$ cat src/rtl/demux_scan_ctrl.sv
// Sequencer feeding a combinational 1xN demux: one N-bit frame per handshake,
// routed bit k -> channel k over N cycles. Optional feature macro: DEMUX_SCAN_DWELL_EN.
module demux_scan_ctrl #(
  parameter int N     = 4,
  parameter int DWELL = 1
) (
  input  logic                 clk,
  input  logic                 rst,
  input  logic                 in_valid,
  output logic                 in_ready,
  input  logic [N-1:0]         in_data,
  output logic                 en,
  output logic                 i,
  output logic [$clog2(N)-1:0] s,
  output logic                 busy,
  output logic                 done
);

  localparam int IW = $clog2(N);
  localparam logic [IW-1:0] LAST = IW'(N - 1);

  if (N < 2) begin : g_bad_n
    $error("demux_scan_ctrl: N must be >= 2");
  end
  if (DWELL < 1) begin : g_bad_dwell
    $error("demux_scan_ctrl: DWELL must be >= 1");
  end

  typedef enum logic {
    IDLE,
    SCAN
  } state_t;

  state_t        state, state_n;
  logic [N-1:0]  frame, frame_n;
  logic [IW-1:0] s_n;
  logic          i_n, en_n, busy_n, done_n;
  logic          chan_end;

`ifdef DEMUX_SCAN_DWELL_EN
  localparam int DW = (DWELL > 1) ? $clog2(DWELL) : 1;
  localparam logic [DW-1:0] DLAST = DW'(DWELL - 1);

  logic [DW-1:0] dcnt, dcnt_n;

  assign chan_end = (dcnt == DLAST);
`else
  assign chan_end = 1'b1;
`endif

  assign in_ready = (state == IDLE);

  // The s register doubles as the channel index; it is forced to 0 outside
  // SCAN so the demux sees a clean all-zero output while idle.
  always_comb begin
    state_n = state;
    frame_n = frame;
    s_n     = s;
    i_n     = i;
    en_n    = en;
    busy_n  = busy;
    done_n  = 1'b0;
`ifdef DEMUX_SCAN_DWELL_EN
    dcnt_n  = dcnt;
`endif
    case (state)
      IDLE: begin
        s_n    = '0;
        i_n    = 1'b0;
        en_n   = 1'b0;
        busy_n = 1'b0;
        if (in_valid && in_ready) begin
          state_n = SCAN;
          frame_n = in_data;
          i_n     = in_data[0];
          en_n    = 1'b1;
          busy_n  = 1'b1;
`ifdef DEMUX_SCAN_DWELL_EN
          dcnt_n  = '0;
`endif
        end
      end
      SCAN: begin
        if (chan_end) begin
`ifdef DEMUX_SCAN_DWELL_EN
          dcnt_n = '0;
`endif
          if (s == LAST) begin
            state_n = IDLE;
            s_n     = '0;
            i_n     = 1'b0;
            en_n    = 1'b0;
            busy_n  = 1'b0;
            done_n  = 1'b1;
          end else begin
            s_n = s + IW'(1);
            i_n = frame[s_n];
          end
        end
`ifdef DEMUX_SCAN_DWELL_EN
        else begin
          dcnt_n = dcnt + DW'(1);
        end
`endif
      end
      default: state_n = IDLE;
    endcase
  end

  always_ff @(posedge clk) begin
    if (rst) begin
      state <= IDLE;
      frame <= '0;
      s     <= '0;
      i     <= 1'b0;
      en    <= 1'b0;
      busy  <= 1'b0;
      done  <= 1'b0;
`ifdef DEMUX_SCAN_DWELL_EN
      dcnt  <= '0;
`endif
    end else begin
      state <= state_n;
      frame <= frame_n;
      s     <= s_n;
      i     <= i_n;
      en    <= en_n;
      busy  <= busy_n;
      done  <= done_n;
`ifdef DEMUX_SCAN_DWELL_EN
      dcnt  <= dcnt_n;
`endif
    end
  end

endmodule

$ cat config.mk
export PLATFORM = asap7
export DESIGN_NAME = demux_scan_ctrl
export DESIGN_NICKNAME = d
export VERILOG_FILES = /design/src/rtl/demux_scan_ctrl.sv
export SDC_FILE = /design/constraint.sdc
export NUM_CORES = 1
export LEC_CHECK = 0
export ABC_CLOCK_PERIOD_IN_PS = 480
export BUFFER_PORTS_ARGS = -buffer_cell BUFx2_ASAP7_75t_R
export CAP_MARGIN = 20
export CORE_MARGIN = 3
export CORE_UTILIZATION = 30
export CORNER = TC
export DETAILED_ROUTE_END_ITERATION = 10
export GPL_TIMING_DRIVEN = 0
export HOLD_SLACK_MARGIN = 10.0
export SYNTH_ARGS = -nofsm -noshare
export SYNTH_HDL_FRONTEND = slang
export SYNTH_SLANG_ARGS = --single-unit
$ cat constraint.sdc
# times in ps, capacitances in fF
create_clock -name clk -period 480 [get_ports clk]
set_clock_uncertainty 10 [all_clocks]
set_input_delay 72 -clock clk [delete_from_list [all_inputs] [get_ports clk]]
set_output_delay 72 -clock clk [all_outputs]
set_load 2 [all_outputs]
Word level (Yosys, flattened, before mapping)
Cells that the tools add are included.
{"block": "op_classes", "addsub": 1, "magnitude_cmp": 1, "shift": 0, "div_mod_pow": 0, "bitwise_logic": 1, "n_eq_ne": 2, "n_mux": 13, "reduce_logical": 3, "mul": 0}
{"cell": "$mux W1", "count": 7}
{"cell": "$pmux W1 S2", "count": 3}
{"cell": "$pmux W2 S2", "count": 1}
{"cell": "$lt A2 B3 Y1 const B", "count": 1}
{"cell": "$add A2 B1 Y2 const B", "count": 1}
{"cell": "$bmux W1 S2", "count": 1}
{"cell": "$eq A2 B2 Y1 const B", "count": 1}
{"cell": "$mux W2", "count": 1}
{"cell": "$ne A2 B1 Y1 const B", "count": 1}
{"cell": "$reduce_and A2 Y1", "count": 1}
{"cell": "$reduce_or A2 Y1", "count": 1}
{"cell": "$logic_and A1 B1 Y1", "count": 1}
{"cell": "$not A1 Y1", "count": 1}
{"block": "word_totals", "wordCells": 27, "input_bits": 7, "ram_bits": 0, "output_inout_bits": 7, "memories": 0, "reg_bits": 10, "latch_bits": 0, "rom_bits": 0}

Logic depth before layout (Yosys ltp)
Gate-level depths: netlist of run 1.
{"block": "depth", "depth_word": 5, "mapped_depth": 4}

Worst setup path after synthesis of run 1
No wires, ideal clock.
{"block": "synth_timing", "kind": "register to output", "start": "register busy (netlist name)", "end": "output en", "t_required_ps": 398.0, "arrival_ps": 98.3, "path_stages_with_launch": 3, "path_slack_ps": 299.7, "cell_sequence": "DFFHQNx1 -> INVx1 -> BUFx2"}
{"element": "to (decl)", "line": "12", "text": "output logic en,"}

==> metrics.cfg, run 1 <==
[layout]
design_area_um2=7.71
area_growth_pct=37.8
utilization_pct=44.6
nNetsFinal=66
layout-drive-gt1-share_pct=50.0
n_antenna_cell=0
num-fill-cells=94

[floorplanning]
start_util_pct=32.4
dieArea_um2=107
fp-row-count=15
die_w_um=10.3
die_h_um=10.3
core_um2=17.3
ioPinCount=14

[sta]
rsz0062_at_grt=false
worst_pin_slew_ps=45.5
hold_violations=0
fin_crit_sh_pct=48.9
setup_tns_ps=0
setup_violations=0
fmax_mhz=4260
report.final.slew_viol_count=0
slew_headroom_pct=85.8
period_needed_ps=235
finalWorstSetupSlack_ps=245

[synthesis]
ys_ff_latch=9
synthTopCellsByCount=DFFHQNx1, INVx1, NAND2x1, BUFx6f, OA211x2
synth.largest_area_cell=DFFHQNx1
synthCells=41
synth_area_per_cell_um2=0.137
synth-compound-area-share_pct=19.5
synthAdderAreaFrac_pct=0
synth_xor_area_share_pct=0
synth_comb_area_leader=compound AO/OA/AOI/OAI gates
async_reset_ff_share_pct=0
syn_area_um2=5.60
synth_nets=48
synth_area_leaders=DFFHQNx1, BUFx6f, NAND2x1
synth_cell_type_count=16
synthSimpleGateAreaFrac_pct=17.4
synth_top_area_share_pct=46.9
synthFlopType=DFFHQNx1
ys_seq_area_share_pct=46.9
yosys_warnings=1

[clock_tree]
clockBufferDepth=2
cts_setup_buffers=0
root_buffer=BUFx2
clk_pin_slew_ps=18
clkLatencyLatePin_ps=38
cts.sink_count=9
postCtsHoldBufs=0
cts_htree_levels=1
cts_tree=built
cts_made_buffers=3
cts-resized-gates=0

[placed_design]
dp_hpwl_um=93.8
io_buffers=13
dpl_cell_area_um2=7.42
place.gp.congestion=0.447
pre_cts_slack_ps=286

[critical_path]
cp.required_ps=398
crit_arrival_ps=153
cp-startpoint=busy
r2r-start=state
crit_type=reg2out
crit_path_end_kind=output pin
crit_fanout=2
cp-start-kind=flop

[global_routing]
grt_pass1_wl_um=161
grt_pass1_vias=324
grt_overflow=0
grt.total_usage_pct=1.30
grt_start_max_net_pins=10

[power]
power-per-cell-area_nw_per_um2=6690
leakagePower_nw=6.52
max-vdd-ir-drop_v=0.00158

[drt]
vias=367
drt_first_pass_iters=2
wire_per_inst_um=1.26
ant_nets=0
drc=0
routed_wl_um=111
drtIter0Drc=6
via_per_inst=4.17

[min_path]
min-delay-start=rst
hold_path.class=in2reg

[status]
status=completed

[job]
maxCapViolations=0

## layout make-up
type / instances / area, um^2 / area share [%]
Buffer: 4 / 0.510 / 6.62
Timing Repair Buffer: 13 / 0.948 / 12.3
Sequential cell: 9 / 2.62 / 34.0
Clock buffer: 4 / 0.292 / 3.78
Multi-Input combinational cell: 19 / 2.07 / 26.8
Tap cell: 30 / 0.875 / 11.3
Inverter: 9 / 0.394 / 5.10
## flip-flops by register name, indices dropped and copies added (netlist names)
name / count
i: 1
s: 2
state: 1
done: 1
busy: 1
frame: 3
## layer usage
layer	global-route usage (%)	share of wire [%]	up-vias	wire (um)
M7	0	0	-	0
M6	0	0	0	0
M5	2.31	21	0	23
M4	0.813	9.9	13	11
M3	1.42	32	18	36
M2	2.22	35	174	39
M1	-	-	162	-
## power breakdown
part / leakage, nW / switching (mW) / internal (mW)
Combinational: 4.23 / 0.00468 / 0.00508
Clock: 0.273 / 0.00778 / 0.00842
Sequential: 2.02 / 0.00121 / 0.0244
## placed cells by master (no fill, tap or decap), drive strengths merged
cell type,count
AND3,1
AOI21,1
BUF,21
DFFHQN,9
INV,9
NAND2,5
NOR2,1
OA21,1
OA211,3
OA22,1
OAI21,2
OAI22,1
OR3,2
OR4,1
## metrics by stage
step           std cells  hold slack, ps  power (mW)
2_1_floorplan         41            40.6      0.0333
3_3_place_gp          84            42.3      0.0363
3_5_place_dp          84            42.6      0.0364
4_1_cts               88            40.7      0.0521
5_1_grt               88            39.4      0.0533
6_report              88            41.0      0.0516
## final timing paths
check,endpoint,slack (ps),cells after the start
worst max-delay path,en,245,3
worst min-delay path,state,41,2
worst max register to register,frame[3],304,4
worst min register to register,busy,43,1
## critical path, cell delays in order (launching register included)
cell      delay (ps)
DFFHQNx1          59
INVx1             14
BUFx2             20
BUFx2             21
## logic make-up after synthesis
logic type	Yosys count
buffers and inverters	13
flip-flops	9
AO/OA/AOI/OAI	9
AND/OR/NAND/NOR	10
(Power assumes the default switching activity.)
==> inputs of run 2 (changes only) <==
Settings changed: ABC_CLOCK_PERIOD_IN_PS 480 to 210.
Clock period 480 ps to 210 ps, I/O delays scaled along.
==> run 2 against run 1 <==
Sequential cell count stayed put. Non-clock buffer count is 1 higher. Sequential power is 130% higher. Core utilization is 0.42 points higher. Count of clock-buffer cells in the layout stayed put. Critical path depth stayed put. Register-to-register slack worse by 270 ps. Global-route usage hardly changed. Final cell count is 1.1% higher. Critical path type unchanged. Hold slack worse by 29 ps. Power is 130% higher. Worst setup slack worse by 230 ps. Largest cell class unchanged.
==> metrics.cfg, run 2 (synthesized netlist as in run 1, its figures left out) <==
[placed_design]
dp_hpwl_um=93.8  ; unchanged
pre_cts_slack_ps=33.2  ; was 286 ps
io_buffers=13  ; unchanged
place.gp.congestion=0.447  ; unchanged
numPlacedInstances=84  ; unchanged

[sta]
fin_crit_sh_pct=92.3
report.final.slew_viol_count=0  ; unchanged
fmax_mhz=5160
finalWorstSetupSlack_ps=16.1  ; was 245 ps
hold_ws_ps=11.6  ; was 41.0 ps
worst_pin_slew_ps=45.5  ; about the same
hold_violations=0  ; unchanged
setup_tns_ps=0  ; unchanged
rsz0062_at_grt=false  ; unchanged
slew_headroom_pct=85.8  ; about the same
period_needed_ps=194
setup_violations=0  ; unchanged

[global_routing]
grt_pass1_wl_um=163  ; was 161 um
grt.total_usage_pct=1.32  ; was 1.30%
grt_start_max_net_pins=10  ; unchanged
grt_overflow=0  ; unchanged
grt_pass1_vias=330  ; was 324

[critical_path]
cpMaxStageDelayCell=DFFHQNx1  ; unchanged
crit_type=reg2out  ; unchanged
path_cells=INVx1 -> BUFx2 -> BUFx2  ; unchanged
cp_slowest_stage_delay_ps=59  ; about the same
cp.required_ps=169  ; was 398 ps
crit_arrival_ps=152  ; was 153 ps
crit_fanout=2  ; unchanged
crit_path_end_kind=output pin  ; unchanged
cp-start-kind=flop  ; unchanged
crit_path_frequent_cell=BUFx2  ; unchanged

[clock_tree]
cts-resized-gates=0  ; unchanged
root_buffer=BUFx2  ; unchanged
cts_htree_levels=1  ; unchanged
postCtsHoldBufs=1  ; was 0
cts_made_buffers=3  ; unchanged
clockBufferDepth=2  ; unchanged
clk_pin_slew_ps=18  ; about the same
cts_setup_buffers=0  ; unchanged
clkLatencyLatePin_ps=38  ; about the same
cts.sink_count=9  ; unchanged
cts_tree=built  ; unchanged

[drt]
via_per_inst=4.15  ; was 4.17
vias=369  ; was 367
routed_wl_um=113  ; was 111 um
ant_nets=0  ; unchanged
drtIter0Drc=13  ; was 6
wire_per_inst_um=1.27  ; was 1.26 um
drt_first_pass_iters=4  ; was 2
drc=0  ; unchanged

[floorplanning]
die_w_um=10.3  ; unchanged
ioPinCount=14  ; unchanged
dieArea_um2=107  ; unchanged
start_util_pct=32.4  ; unchanged
core_um2=17.3  ; unchanged
die_h_um=10.3  ; unchanged
fp-row-count=15  ; unchanged

[layout]
largest_reg_flops=3  ; unchanged
area_growth_pct=39.1  ; was 37.8%
instances_no_fill=89  ; was 88
regMostFlops=frame  ; unchanged
final_common_cell=BUFx2  ; unchanged
layout-drive-gt1-share_pct=50.8  ; was 50.0%
nNetsFinal=67  ; was 66
n_antenna_cell=0  ; unchanged
top_regs=frame (3), s (2)  ; unchanged
layout_common_cells=BUFx2, INVx1, DFFHQNx1  ; unchanged

[status]
status=completed  ; unchanged

[job]
maxCapViolations=0  ; unchanged

[power]
leakagePower_nw=6.59  ; was 6.52 nW
max-vdd-ir-drop_v=0.00360  ; was 0.00158 V
power-per-cell-area_nw_per_um2=15200  ; was 6690 nW/um^2

[min_path]
hold_path.class=in2reg  ; unchanged

[run 2: cell types whose count changed in the layout (fill, tap and decap cells not counted), sizes merged]
cell	before	now
BUF	21	22
[run 2: layer usage]
metal / routed length [um] / part of all wire [%] / vias up / GRT usage (%)
M7: 0 / 0 / - / 0
M6: 0 / 0 / 0 / 0
M5: 20 / 18 / 0 / 2.35
M4: 11 / 9.7 / 11 / 0.813
M3: 41 / 36 / 18 / 1.45
M2: 40 / 35 / 176 / 2.22
M1: - / - / 164 / -
[run 2: critical path: cells and delay by family, from the launching register on]
kind | cells | cell delay [ps]
buffers and inverters | 3 | 55
flip-flops | 1 | 59
[run 2: stage by stage]
stage          power [mW]  cell area, um^2  util, %
2_1_floorplan      0.0762             5.60        -
3_3_place_gp       0.0830             7.42     43.0
3_5_place_dp       0.0832             7.42     43.0
4_1_cts             0.119             7.79     45.1
5_1_grt             0.122             7.79     45.1
6_report            0.118             7.79     45.1
[run 2: power by group]
group	internal [mW]	switching, mW	total [mW]
logic	0.0119	0.0108	0.0227
clock network	0.0192	0.0177	0.0369
registers	0.0558	0.00277	0.0586
[run 2: worst paths after layout]
path / startpoint / endpoint / slack [ps] / depth (start not counted)
hold reg to reg: busy / busy / 43 / 1
setup / recovery: busy / en / 16 / 3
setup reg to reg: state / frame[3] / 34 / 4
hold / removal: in_data[0] / i / 12 / 4
[run 2: final cells by class]
type / count / area (um^2)
Buffer: 4 / 0.510
Fill cell: 96 / 9.49
Inverter: 9 / 0.394
Multi-Input combinational cell: 19 / 2.07
Tap cell: 30 / 0.875
Timing Repair Buffer: 14 / 1.02
Sequential cell: 9 / 2.62
Clock buffer: 4 / 0.292
==> inputs of run 3 (changes only) <==
Settings changed: CORE_AREA set to 3 3 7.1 7.3, CORE_MARGIN 3 to unset, CORE_UTILIZATION 30 to unset, DIE_AREA set to 0 0 10.1 10.3, PLACE_DENSITY set to 0.72.
==> run 3 against run 2 <==
Global-route usage rose by 0.15 points. Count of clock-buffer cells in the layout did not move. Core utilization rose by 2.4 points. Sequential cell count did not move. Clock power barely moved. Register-to-register slack barely moved. Power barely moved. Maximum frequency rose by 0.12%.
==> metrics.cfg, run 3 (synthesized netlist as in run 1, its figures left out) <==
[status]
status=completed  ; unchanged

[sta]
fmax_mhz=5160  ; about the same
fin_crit_sh_pct=92.2  ; was 92.3%
rsz0062_at_grt=false  ; unchanged
report.final.slew_viol_count=0  ; unchanged
worst_pin_slew_ps=46.4  ; was 45.5 ps
period_needed_ps=194  ; about the same
slew_headroom_pct=85.5  ; was 85.8%
setup_violations=0  ; unchanged
setup_tns_ps=0  ; unchanged
hold_violations=0  ; unchanged
hold_ws_ps=11.5  ; was 11.6 ps

[layout]
largest_reg_flops=3  ; unchanged
layout_common_cells=BUFx2, INVx1, DFFHQNx1  ; unchanged
final_common_cell=BUFx2  ; unchanged
nNetsFinal=67  ; unchanged
utilization_pct=47.5  ; was 45.1%
n_antenna_cell=0  ; unchanged
instances_no_fill=89  ; unchanged
num-fill-cells=86  ; was 96
regMostFlops=frame  ; unchanged
top_regs=frame (3), s (2)  ; unchanged
layout-drive-gt1-share_pct=50.8  ; unchanged
area_growth_pct=39.1  ; unchanged

[placed_design]
dp_hpwl_um=97  ; was 93.8 um
numPlacedInstances=84  ; unchanged
place.gp.congestion=0.436  ; was 0.447
io_buffers=13  ; unchanged

[clock_tree]
cts_htree_levels=1  ; unchanged
cts-resized-gates=0  ; unchanged
cts_made_buffers=3  ; unchanged
cts_tree=built  ; unchanged
clkLatencyLatePin_ps=39  ; was 38 ps
cts.sink_count=9  ; unchanged
cts_setup_buffers=0  ; unchanged
clockBufferDepth=2  ; unchanged
clk_pin_slew_ps=18  ; about the same
root_buffer=BUFx2  ; unchanged

[floorplanning]
die_h_um=10.3  ; about the same
start_util_pct=34.1  ; was 32.4%
core_um2=16.4  ; was 17.3 um^2
die_w_um=10.1  ; was 10.3 um
ioPinCount=14  ; unchanged
dieArea_um2=104  ; was 107 um^2
fp-row-count=15  ; unchanged

[drt]
routed_wl_um=116  ; was 113 um
drt_first_pass_iters=2  ; was 4
wire_per_inst_um=1.30  ; was 1.27 um
drc=0  ; unchanged
vias=390  ; was 369
ant_nets=0  ; unchanged
drtIter0Drc=6  ; was 13
via_per_inst=4.38  ; was 4.15

[min_path]
hold_path.class=in2reg  ; unchanged
hold_depth=4  ; unchanged
hold_path_end=i  ; unchanged
min-delay-start=in_data[0]  ; unchanged

[global_routing]
grt.total_usage_pct=1.47  ; was 1.32%
grt_pass1_wl_um=176  ; was 163 um
grt_pass1_vias=368  ; was 330
grt_start_max_net_pins=10  ; unchanged
grt_overflow=0  ; unchanged

[critical_path]
cpMaxStageDelayCell=DFFHQNx1  ; unchanged
cp.required_ps=169  ; about the same
path_cells=INVx1 -> BUFx2 -> BUFx2  ; unchanged
crit_path_end_kind=output pin  ; unchanged
rr_worst_depth=4  ; unchanged
cp-start-kind=flop  ; unchanged
crit_fanout=2  ; unchanged
r2r_end=frame[1]  ; was frame[3]
r2r_setup_slack_ps=34  ; about the same
r2r-start=state  ; unchanged
crit_arrival_ps=152  ; about the same
crit_path_frequent_cell=BUFx2  ; unchanged
crit_type=reg2out  ; unchanged
cp_slowest_stage_delay_ps=58  ; was 59 ps

[power]
leakagePower_nw=6.59  ; unchanged
max-vdd-ir-drop_v=0.00300  ; was 0.00360 V
power_mw=0.118  ; about the same
power-per-cell-area_nw_per_um2=15200  ; about the same

[job]
maxCapViolations=0  ; unchanged

## run 3: cell counts in the layout (fill, tap and decap cells not counted)
No cell type changed its count.
## run 3: layout make-up
type,instances,area (um^2),share of cell area [%]
flip-flops and latches,9,2.62,33.7
well taps,30,0.875,11.2
plain buffers,4,0.510,6.55
repair buffers,14,1.02,13.1
clock buffers,4,0.292,3.75
inverters,9,0.394,5.06
multi-input cells,19,2.07,26.6
## run 3: timing repair
action,in CTS,in global routing
endpoints found under the setup margin,0,0
hold buffers,1,0
endpoints found under the hold margin,2,0
## run 3: worst max path at each step
stage | cells past startpoint | end | start | slack (ps)
floorplan | 4 | i | state | 32
global placement | 4 | busy | s[1] | 34
detailed placement | 4 | i | s[1] | 34
CTS | 3 | en | busy | 14
global route | 3 | en | busy | 10
finish | 3 | en | busy | 16
## run 3: worst max-delay path: cells and delay by family, from the launching register on
kind	cells	cell delay (ps)
DFF	1	58
buffers and inverters	3	55
## run 3: report_power, final
group	switching [mW]	total, mW	internal, mW
combinational	0.0108	0.0227	0.0119
sequential	0.00285	0.0587	0.0558
clock	0.0175	0.0368	0.0192
total	0.0312	0.118	0.0869
## run 3: stage by stage
step | setup WS (ps) | instance area [um^2]
finish | 16.3 | 7.79
global route | 10.1 | 7.79
CTS | 14.2 | 7.79
detailed placement | 33.8 | 7.42
global placement | 33.6 | 7.42
floorplan | 31.7 | 5.60
## run 3: layer usage
metal	vias to the layer above	global-route usage, %	routed length, um
M3	21	2.04	44
M5	0	2.13	19
M7	-	0	0
M1	164	-	-
M6	0	0	0
M2	192	2.38	37
M4	13	0.943	14
